===== config.mk =====
export PLATFORM = ihp-sg13g2
export DESIGN_NAME = comms_frame_rx
export DESIGN_NICKNAME = d
export VERILOG_FILES = /design/src/rtl/comms_frame_rx.sv
export SDC_FILE = /design/constraint.sdc
export NUM_CORES = 1
export LEC_CHECK = 0
export ABC_AREA = 1
export BUFFER_PORTS_ARGS = -buffer_cell sg13g2_buf_2
export CORE_AREA = 30 30 228 280
export CTS_CLUSTER_DIAMETER = 30
export CTS_CLUSTER_SIZE = 5
export DETAILED_ROUTE_END_ITERATION = 8
export DIE_AREA = 0 0 258 310
export PLACE_DENSITY_LB_ADDON = 0.05
export SETUP_SLACK_MARGIN = 0.5
export SYNTH_ARGS = -nofsm -noshare
export SYNTH_HDL_FRONTEND = slang
export SYNTH_SLANG_ARGS = --single-unit

===== constraint.sdc =====
create_clock -name clk_bar -period 1.5 [get_ports clk_bar]
set_input_delay 0.45 -clock clk_bar [delete_from_list [all_inputs] [get_ports clk_bar]]
set_output_delay 0.45 -clock clk_bar [all_outputs]
set_load 0.005 [all_outputs]

===== src/rtl/comms_frame_rx.sv =====
// rtl/comms_frame_rx.sv - framed receive stage: SOF/length/payload/checksum parse, buffered drain
// Optional checksum byte and CHK state enabled by defining COMMS_RX_CHECKSUM_EN.
module comms_frame_rx #(
    parameter int         MAX_LEN = 16,
    parameter logic [7:0] SOF     = 8'hA5
) (
    input  logic       clk_bar,
    input  logic       clr_bar,
    input  logic       rx_valid,
    input  logic [7:0] rx_data,
    output logic       out_valid,
    output logic [7:0] out_data,
    output logic       out_last,
    input  logic       out_ready,
    output logic       frame_ok,
    output logic       frame_err,
    output logic [1:0] err_code,
    output logic       busy
);
    localparam int         AW    = (MAX_LEN > 1) ? $clog2(MAX_LEN) : 1;
    localparam logic [7:0] MAX_L = 8'(MAX_LEN);

    typedef enum logic [2:0] {IDLE, LEN, PAYLOAD, CHK, DRAIN} state_t;

    state_t     state, state_nxt;
    logic [7:0] buffer [MAX_LEN];
    logic [7:0] len, idx, rd;
    logic       ovr;
    logic       ok_nxt, err_nxt;
    logic [1:0] code_nxt;
    logic       xfer;
`ifdef COMMS_RX_CHECKSUM_EN
    logic [7:0] csum;
`endif

    assign out_valid = (state == DRAIN);
    assign out_data  = out_valid ? buffer[rd[AW-1:0]] : 8'h00;
    assign out_last  = out_valid && (rd == len - 8'd1);
    assign busy      = (state != IDLE);
    assign xfer      = out_valid && out_ready;

    always_comb begin
        state_nxt = state;
        ok_nxt    = 1'b0;
        err_nxt   = 1'b0;
        code_nxt  = err_code;
        case (state)
            IDLE: if (rx_valid && rx_data == SOF) state_nxt = LEN;
            LEN: begin
                if (rx_valid) begin
                    if (rx_data == 8'd0 || rx_data > MAX_L) begin
                        err_nxt   = 1'b1;
                        code_nxt  = 2'b01;
                        state_nxt = IDLE;
                    end else begin
                        state_nxt = PAYLOAD;
                    end
                end
            end
            PAYLOAD: begin
                if (rx_valid && idx == len - 8'd1) begin
`ifdef COMMS_RX_CHECKSUM_EN
                    state_nxt = CHK;
`else
                    state_nxt = DRAIN;
                    ok_nxt    = 1'b1;
`endif
                end
            end
            CHK: begin
`ifdef COMMS_RX_CHECKSUM_EN
                if (rx_valid) begin
                    if (rx_data == csum) begin
                        ok_nxt    = 1'b1;
                        state_nxt = DRAIN;
                    end else begin
                        err_nxt   = 1'b1;
                        code_nxt  = 2'b10;
                        state_nxt = IDLE;
                    end
                end
`else
                state_nxt = IDLE;
`endif
            end
            DRAIN: begin
                // Bytes arriving while draining are dropped; only the first one is reported.
                if (rx_valid && !ovr) begin
                    err_nxt  = 1'b1;
                    code_nxt = 2'b11;
                end
                if (xfer && out_last) state_nxt = IDLE;
            end
            default: state_nxt = IDLE;
        endcase
    end

    always_ff @(posedge clk_bar or negedge clr_bar) begin
        if (!clr_bar) begin
            state     <= IDLE;
            frame_ok  <= 1'b0;
            frame_err <= 1'b0;
            err_code  <= 2'b00;
            len       <= 8'd0;
            idx       <= 8'd0;
            rd        <= 8'd0;
            ovr       <= 1'b0;
`ifdef COMMS_RX_CHECKSUM_EN
            csum      <= 8'd0;
`endif
        end else begin
            state     <= state_nxt;
            frame_ok  <= ok_nxt;
            frame_err <= err_nxt;
            err_code  <= code_nxt;
            if (state == LEN && rx_valid) begin
                len <= rx_data;
                idx <= 8'd0;
`ifdef COMMS_RX_CHECKSUM_EN
                csum <= rx_data;
`endif
            end
            if (state == PAYLOAD && rx_valid) begin
                idx <= idx + 8'd1;
`ifdef COMMS_RX_CHECKSUM_EN
                csum <= csum ^ rx_data;
`endif
            end
            if (state != DRAIN && state_nxt == DRAIN) begin
                rd  <= 8'd0;
                ovr <= 1'b0;
            end else if (state == DRAIN) begin
                if (rx_valid) ovr <= 1'b1;
                if (xfer) rd <= rd + 8'd1;
            end
        end
    end

    always_ff @(posedge clk_bar) begin
        if (state == PAYLOAD && rx_valid) buffer[idx[AW-1:0]] <= rx_data;
    end
endmodule


==> results.toml, run 1 <==
[hold_path]
hold_class = "in -> reg"
min_from = "rx_data[2]"
hold_path_depth = 3
min_to = "len[2]$_DFFE_PN0P_"

[floorplanning]
die_h_um = 310
die-area_sq_um = 80000
core_area_sq_um = 49300
tap_cells = 0
start_util_pct = 29.3
die_x_um = 258
rows = 66
io_pins = 27

[cells_and_area]
finalNetCount = 1342
n_antenna_cell = 0
area_growth_pct = 43.0
finish.utilization_pct = 41.9
nFillCells = 3135
drive_gt1_share_pct = 26.5
layoutNonFillerInstCount = 1330

[global_routing]
grt_remaining_overflow = 0
grt-busiest-layer = "Metal2"
grtUsagemetal4_pct = 0
grt_pass1_vias = 7465
grt_antenna_before_repair = 0
track_usage_pct = 5.91
metal2_usage_pct = 14.5
grt_use_metal3_pct = 9.56
grt_pass1_wl_um = 52900
grt_max_degree = 17

[power_and_ir_drop]
ir_worst_vdd_mv = 14.0
internal_power_mw = 10.8
seq_power_share_pct = 42.8
power_frac_comb_pct = 24.3
p_per_area_nw_per_um2 = 685
p_leak_nw = 1920
p_switching_mw = 3.37
power_mw = 14.2
clockPowerShare_pct = 32.8
p_sw_share_pct = 23.8

[sta]
slew_viol_final = 0
tns_ns = -4.50
tightest_slew_ns = 0.419
fmax_mhz = 506
max-slew-margin-rel_pct = 83.3
clock_skew_ns = 0.00554
fin_crit_sh_pct = 132
setup_viol = 19
hold_viol = 0
rsz0062_at_grt = "true"
fanout_violations = 1
layout_min_cycle_time_ns = 1.98
finalWorstSetupSlack_ns = -0.477

[logic_synthesis]
yosysSeqAreaShare_pct = 54.2
synth-seq-cells = 160
ys_warn_count = 1
syn_avg_cell_area_sq_um = 15.6
ys_types = 33
syn_inst = 926
synthFlopType = "dfrbpq_1"
synth_area_sq_um = 14500

[placement]
hpwl_um = 27300
gp_congestion = 0.470
place_ws_ns = -0.261
portBuffers = 26
place_inst = 1217

[route]
viasPerCell = 5.35
wl_per_cell_um = 26.7
vias = 7119
ant_nets = 0
drtPass1Iterations = 4
wirelength_um = 35500
dr.first_iter.drc_count = 285
drc = 0

[worst_setup_path]
cpMostUsedCell = "buf_8"
crit_family = "buffers and inverters"
critPathBufInv = 5
crit_fanout = 6
worstPathRequired_ns = 1.05
reg2reg_to = "state[2]$_DFF_PN0_"
worstRegToRegCells = 23
critical-path-slowest-cell = "dfrbpq_2"
reg2reg_from = "rd[0]$_DFFE_PN0P_"
crit_arrival_ns = 1.53
r2r_slack_ns = -0.42
slowest_delay_ns = 0.22
cp_cell_sequence = "buf_8 > buf_1 > buf_8 > buf_8 > mux2_1 > a22oi_1 > nor2b_2 > a21oi_2 > buf_2"
end_kind = "output pin"
crit_type = "reg -> out"
startpoint_type = "flip-flop"

[run_status]
violations = "fanout limit, setup timing"
run_status = "finished with violations"

[flow_run]
drv_cap = 0

[cts]
clock_latency_ns = 0.38
ctsLongestPathBuffers = 3
clock-sinks = 160
cts_tree = "built"
cts_buffers = 49
cts_root_buf = "buf_8"
cts_hold_buf = 0
path_clk_slew_ns = 0.03
h-tree-depth = 5
==> metrics by stage <==
step / hold WS (ns) / cell area [sq um]
4_1_cts: 0.245 / 20200
2_1_floorplan: 0.265 / 16000
3_3_place_gp: 0.275 / 17300
6_report: 0.260 / 20700
3_5_place_dp: 0.279 / 17300
5_1_grt: 0.240 / 20700
==> worst min-delay path, cell delays in order <==
cell and delay (ns):
buf_2 0.07, nand2_2 0.04, o21ai_1 0.04
==> cells by family after synthesis <==
kind of cell / Yosys count / share of synthesized area, %
other cells: 1 / 0.0502
mux: 8 / 1.00
simple gates: 368 / 21.1
xor+xnor: 18 / 1.81
compound gates: 247 / 15.9
flops: 160 / 54.2
buf+inv: 124 / 5.97
==> what timing repair did <==
action                     in CTS  in global routing
setup buffers                  48                 14
pin swaps                      44                 33
resized for setup             141                 73
setup endpoints to repair     174                174
==> synth_stat cells (5+ instances only) <==
cell type,count,share of area [%]
inv_1,66,2.5
dfrbpq_1,160,54
xnor2_1,17,1.7
nand2_1,180,9.0
buf_2,17,1.1
o21ai_1,177,11
nor3_1,9,0.56
nand3_1,50,3.1
a21oi_1,56,3.5
nor3_2,5,0.56
mux2_1,8,1.0
buf_1,33,1.7
nand2_2,17,1.3
nor2b_1,11,0.69
a221oi_1,6,0.60
nand2b_1,48,3.0
nor2_1,37,1.9
==> layer usage <==
layer   part of all wire [%]  wire, um
Metal2                    56     19900
Metal3                    43     15200
Metal5                     0         0
Metal4                   1.1       403
==> worst max path at each step <==
stage,start,to,slack [ns],depth (start not counted)
2_1_floorplan,len[0]$_DFFE_PN0P_,out_last,0.11,9
3_3_place_gp,rd[2]$_DFFE_PN0P_,out_data[5],-0.28,7
3_5_place_dp,rd[2]$_DFFE_PN0P_,out_data[5],-0.26,7
4_1_cts,rd[2]$_DFFE_PN0P_,out_data[5],-0.55,9
5_1_grt,rd[2]$_DFFE_PN0P_,out_data[5],-0.60,9
6_report,rd[2]$_DFFE_PN0P_,out_data[0],-0.48,9
==> layout by cell type (no fill, tap or decap), drive strengths merged <==
master  instances
xor2            1
inv            69
tiehi         128
xnor2          17
dfrbpq        160
nor2b          11
and2            1
nand2b         49
nor4            2
nor2           39
mux2            8
o21ai         177
nor3           14
nand3          50
a21oi          56
buf           332
a21o            4
or2             1
a22oi           4
nand3b          1
a221oi          6
nand2         197
nand4           3
==> power by group through the flow <==
stage | Combinational (mW) | Clock [mW] | Sequential (mW)
global route | 3.78 | 4.92 | 6.08
global placement | 3.01 | 0 | 6.10
finish | 3.45 | 4.65 | 6.06
CTS | 3.35 | 4.72 | 6.07
detailed placement | 2.99 | 0 | 6.11
floorplan | 2.03 | 0 | 6.03
==> area by class of cell <==
type / count / area, sq um / share of cell area [%]
repair buffers: 281 / 3710 / 18.0
multi-input cells: 641 / 6180 / 29.9
flip-flops and latches: 160 / 7850 / 38.0
tie cells: 128 / 929 / 4.50
clock buffers: 51 / 1520 / 7.35
inverters: 69 / 477 / 2.31
==> registers in the layout, indices dropped and copies added (netlist names) <==
name	cells
buffer	128
err_code	2
frame_err	1
frame_ok	1
idx	8
len	8
ovr	1
rd	8
state	3
No activity file was read; power rests on OpenSTA's default activity.
==> inputs of run 2 (changes only) <==
clock period = 1.75 ns   (was 1.5 ns; I/O delays follow)
==> run 2 against run 1 <==
Net effect:
- the flow still finishes with violations (fanout limit, setup timing)
- global-route usage about the same
- clock skew about the same
- die area unchanged
- worst hold slack better by 0.025 ns
- combinational power fell by 26%
- sequential power fell by 14%
- flip-flop and latch count unchanged
- first-iteration DRC count rose by 16%
- largest cell class unchanged
- largest power group unchanged
==> results.toml, run 2 (same netlist as run 1, synthesis figures left out) <==
[run_status]
run_status = "finished with violations"
violations = "fanout limit, setup timing"

[route]
viasPerCell = 5.45
ant_nets = 0
drc = 0
dr.first_iter.drc_count = 330
vias = 7097
wl_per_cell_um = 27.6
drtPass1Iterations = 4
wirelength_um = 35900

[cells_and_area]
drive_gt1_share_pct = 26.8
nFillCells = 3126
final_cell_mix = "177 x o21ai_1, 151 x dfrbpq_1, 128 x tiehi"
final_common_cell = "o21ai_1"
area_growth_pct = 43.1
n_antenna_cell = 0
layoutNonFillerInstCount = 1302
largest_reg_flops = 128
finalNetCount = 1314

[floorplanning]
die_x_um = 258
rows = 66
die-area_sq_um = 80000
start_util_pct = 29.3
die_h_um = 310
tap_cells = 0
core_area_sq_um = 49300
io_pins = 27

[sta]
max-slew-margin-rel_pct = 87.1
hold_viol = 0
tightest_slew_ns = 0.322
fmax_mhz = 491
clock_skew_ns = 0.00586
fanout_violations = 1
rsz0062_at_grt = "true"
setup_viol = 21
layout_min_cycle_time_ns = 2.04
fin_hold_ws_ns = 0.285
slew_viol_final = 0
finalWorstSetupSlack_ns = -0.286
fin_crit_sh_pct = 116

[global_routing]
track_usage_pct = 5.94
grt_pass1_wl_um = 52900
grt_remaining_overflow = 0
grt_max_degree = 17
grt_pass1_vias = 7325
grt_antenna_before_repair = 0

[worst_setup_path]
path_depth = 9
worstPathRequired_ns = 1.22
critical-path-slowest-cell = "a221oi_1"
crit_arrival_ns = 1.51
reg2reg_from = "len[0]$_DFFE_PN0P_"
slowest_delay_ns = 0.24
r2r_slack_ns = -0.22
worstRegToRegCells = 23
cp_cell_sequence = "buf_8 > buf_1 > a21oi_1 > o21ai_1 > buf_2 > a221oi_1 > buf_4 > nor3_2 > buf_2"
crit_fanout = 4
critPathBufInv = 5
startpoint_type = "flip-flop"
setup.worst_path.start = "rd[2]$_DFFE_PN0P_"
crit_type = "reg -> out"
cpMostUsedCell = "buf_2"
end_kind = "output pin"
crit_family = "buffers and inverters"
reg2reg_to = "rd[1]$_DFFE_PN0P_"
crit_path_end = "out_data[3]"

[placement]
hpwl_um = 26800
place_inst = 1154
gp_congestion = 0.470
place_ws_ns = -0.0255
portBuffers = 26

[cts]
cts_buffers = 49
ctsLongestPathBuffers = 3
cts_tree = "built"
clock_latency_ns = 0.38
h-tree-depth = 5
clock-sinks = 160
path_clk_slew_ns = 0.03
cts_root_buf = "buf_8"

[power_and_ir_drop]
ir_worst_vdd_mv = 23.7
p_per_area_nw_per_um2 = 568
p_leak_nw = 1920

[flow_run]
drv_cap = 0

[hold_path]
hold_class = "reg -> reg"
run 2: routing by layer:
metal,up-vias,wire length (um),track usage [%]
Metal1,3831,-,-
Metal2,3185,19700,14.4
Metal4,0,552,0
Metal5,-,0,0
Metal3,81,15600,9.73
run 2: how the worst min path moves through the flow:
stage	startpoint	to	slack, ns	cells past startpoint
2_1_floorplan	ovr$_DFFE_PN0P_	ovr$_DFFE_PN0P_	0.26	2
3_5_place_dp	buffer[8][1]$_DFFE_PP_	buffer[8][1]$_DFFE_PP_	0.28	2
4_1_cts	buffer[8][1]$_DFFE_PP_	buffer[8][1]$_DFFE_PP_	0.29	2
6_report	buffer[8][1]$_DFFE_PP_	buffer[8][1]$_DFFE_PP_	0.29	2
5_1_grt	buffer[1][7]$_DFFE_PP_	buffer[1][7]$_DFFE_PP_	0.30	2
3_3_place_gp	buffer[8][1]$_DFFE_PP_	buffer[8][1]$_DFFE_PP_	0.28	2
run 2: final cells by class:
type                       count  area, sq um  share of cell area, %
multi-input combinational    641         6160                   29.8
tie                          128          929                   4.49
sequential                   160         7850                   38.0
inverter                      69          474                   2.29
clock buffer                  51         1520                   7.34
timing repair buffer         253         3740                   18.1
run 2: worst reg2reg max path: stages (launching register included):
cell and delay (ns):
dfrbpq_2 0.19, nor2_2 0.08, nand4_1 0.11, buf_2 0.11, nor2_2 0.05, nand2b_2 0.08
xnor2_1 0.10, buf_1 0.09, buf_1 0.06, buf_1 0.06, buf_1 0.06, buf_1 0.06
buf_1 0.07, buf_1 0.07, buf_2 0.07, buf_2 0.07, buf_2 0.07, nand2_2 0.05
nand2_2 0.04, nand3_1 0.13, inv_4 0.08, buf_16 0.09, buf_16 0.07, nor2b_1 0.02
run 2: through the flow:
stage / total power, mW / area [sq um] / TNS, ns / utilization [%]
after floorplan: 6.90 / 16000 / 0 / -
after global placement: 7.63 / 16600 / -0.0592 / 33.6
after detailed placement: 7.61 / 16600 / -0.0496 / 33.6
after CTS: 11.8 / 19600 / -5.03 / 39.6
after global routing: 12.3 / 20700 / -7.59 / 41.9
final: 11.8 / 20700 / -4.41 / 41.9
run 2: power breakdown:
part | switching [mW] | internal [mW]
Sequential | 0.103 | 5.09
Clock | 1.27 | 2.72
Combinational | 1.45 | 1.11
Total | 2.82 | 8.93
run 2: repair_timing:
item                                    CTS  global route
endpoints found under the setup margin  165           161
setup buffers                            69            28
hold buffers                              0             0
pin swaps                                26            31
resized for setup                       129           133
==> inputs of run 3 (changes only) <==
CAP_MARGIN = 20   (was not set)
CELL_PAD_IN_SITES_DETAIL_PLACEMENT = 1   (was not set)
CELL_PAD_IN_SITES_GLOBAL_PLACEMENT = 2   (was not set)
==> run 3 against run 2 <==
Net effect:
- the flow still finishes with violations (fanout limit, setup timing)
- sequential share of layout area grew 0.28 points
- clock-buffer cell count is the same
- via count is 0.13% higher
- power rose by 5.9%
- die area stayed put
- worst setup slack better by 0.025 ns
- critical endpoint is now out_last
- largest cell class unchanged
==> results.toml, run 3 (same netlist as run 1, synthesis figures left out) <==
[worst_setup_path]
worstPathRequired_ns = 1.22
startpoint_type = "flip-flop"
r2r_slack_ns = 0.19
crit_arrival_ns = 1.49
reg2reg_from = "len[0]$_DFFE_PN0P_"
path_depth = 10
crit_type = "reg -> out"
crit_fanout = 4
worstRegToRegCells = 13
crit_family = "simple AND/OR/NAND/NOR gates"
reg2reg_to = "rd[3]$_DFFE_PN0P_"
cp_cell_sequence = "nor2_2 > nand3_1 > nand2_1 > nand2_2 > xnor2_1 > nand2_2 > nor2_2 > nand2_2 > nor2_2 > buf_2"
critical-path-slowest-cell = "nand3_1"
critPathBufInv = 1
slowest_delay_ns = 0.23
end_kind = "output pin"

[sta]
slew_viol_final = 0
tightest_slew_ns = 0.388
fmax_mhz = 497
fin_crit_sh_pct = 115
hold_viol = 0
fanout_violations = 1
layout_min_cycle_time_ns = 2.01
max-slew-margin-rel_pct = 84.5
clock_skew_ns = 0.00393
setup_viol = 9
rsz0062_at_grt = "true"
finalWorstSetupSlack_ns = -0.260
tns_ns = -1.93
fin_hold_ws_ns = 0.285

[cts]
cts_root_buf = "buf_8"
h-tree-depth = 5
clock-sinks = 160
cts_buffers = 49
ctsLongestPathBuffers = 3
cts_hold_buf = 0
cts_tree = "built"
clock_latency_ns = 0.38
path_clk_slew_ns = 0.03

[floorplanning]
rows = 66
io_pins = 27
die_x_um = 258
tap_cells = 0
start_util_pct = 29.3
core_area_sq_um = 49300
die_h_um = 310
die-area_sq_um = 80000

[cells_and_area]
largest_reg_flops = 128
n_antenna_cell = 0
nFillCells = 3402
finish.utilization_pct = 41.6
drive_gt1_share_pct = 26.8
final_common_cell = "o21ai_1"
final_cell_mix = "177 x o21ai_1, 149 x dfrbpq_1, 128 x tiehi"
area_growth_pct = 42.1
finalNetCount = 1297

[global_routing]
grt_pass1_vias = 7506
grt_antenna_before_repair = 0
grt_max_degree = 17
grt_pass1_wl_um = 55800
grt_remaining_overflow = 0
track_usage_pct = 6.30

[hold_path]
min_from = "buffer[2][4]$_DFFE_PP_"
hold_class = "reg -> reg"
min_to = "buffer[2][4]$_DFFE_PP_"
hold_path_depth = 2

[route]
drc = 0
dr.first_iter.drc_count = 216
wirelength_um = 38200
wl_per_cell_um = 29.7
drtPass1Iterations = 4
vias = 7106
viasPerCell = 5.53
ant_nets = 0

[run_status]
violations = "fanout limit, setup timing"
run_status = "finished with violations"

[flow_run]
drv_cap = 0

[power_and_ir_drop]
p_leak_nw = 1840
p_per_area_nw_per_um2 = 606
ir_worst_vdd_mv = 27.7

[placement]
gp_congestion = 0.469
hpwl_um = 28200
portBuffers = 26
[run 3: worst max path at each step]
stage,start,end,slack (ns)
finish,len[0]$_DFFE_PN0P_,out_last,-0.26
global route,len[0]$_DFFE_PN0P_,out_last,-0.41
CTS,rd[2]$_DFFE_PN0P_,out_data[4],-0.30
detailed placement,rd[2]$_DFFE_PN0P_,out_data[4],-0.06
global placement,rd[2]$_DFFE_PN0P_,out_data[4],-0.04
floorplan,len[0]$_DFFE_PN0P_,out_last,0.28
[run 3: worst register-to-register path, delay by kind of cell, from the launching register on]
family                 cells  stage delay [ns]
buffers and inverters      3             0.28
flip-flops                 1             0.20
XOR/XNOR                   1             0.09
AND/OR/NAND/NOR            9             0.87
[run 3: through the flow]
| step | cells | total power, mW | setup slack (ns) | instance area (sq um) |
|---|---|---|---|---|
| after global routing | 1285 | 13.0 | -0.408 | 20500 |
| after global placement | 1157 | 7.79 | -0.0446 | 16600 |
| after detailed placement | 1157 | 7.78 | -0.0619 | 16600 |
| after floorplan | 1053 | 6.90 | 0.283 | 16000 |
| after CTS | 1262 | 12.4 | -0.303 | 19900 |
| final | 1285 | 12.4 | -0.260 | 20500 |
[run 3: metal layers]
metal / vias to the layer above / routed length (um) / global-route usage, %
Metal2: 3241 / 21400 / 15.8
Metal4: 0 / 491 / 0
Metal5: - / 0 / 0
Metal1: 3802 / - / -
Metal3: 63 / 16300 / 9.89
[run 3: where the power goes]
part / internal, mW / switching (mW)
registers: 5.10 / 0.0967
clock network: 2.72 / 1.28
logic: 1.63 / 1.61
total: 9.45 / 2.99
[run 3: what timing repair did]
| item | CTS | global route |
|---|---|---|
| endpoints found under the setup margin | 168 | 166 |
| pin swaps | 37 | 40 |
| cloned | 0 | 0 |
| setup buffers | 54 | 23 |
| endpoints found under the hold margin | 0 | 0 |
| resized for setup | 207 | 74 |
[run 3: area by class of cell]
class,instances,area (sq um),area share [%]
multi-input cells,641,6160,30.0
flip-flops and latches,160,7860,38.3
inverters,69,472,2.30
tie cells,128,929,4.52
clock buffers,51,1520,7.39
repair buffers,236,3600,17.5
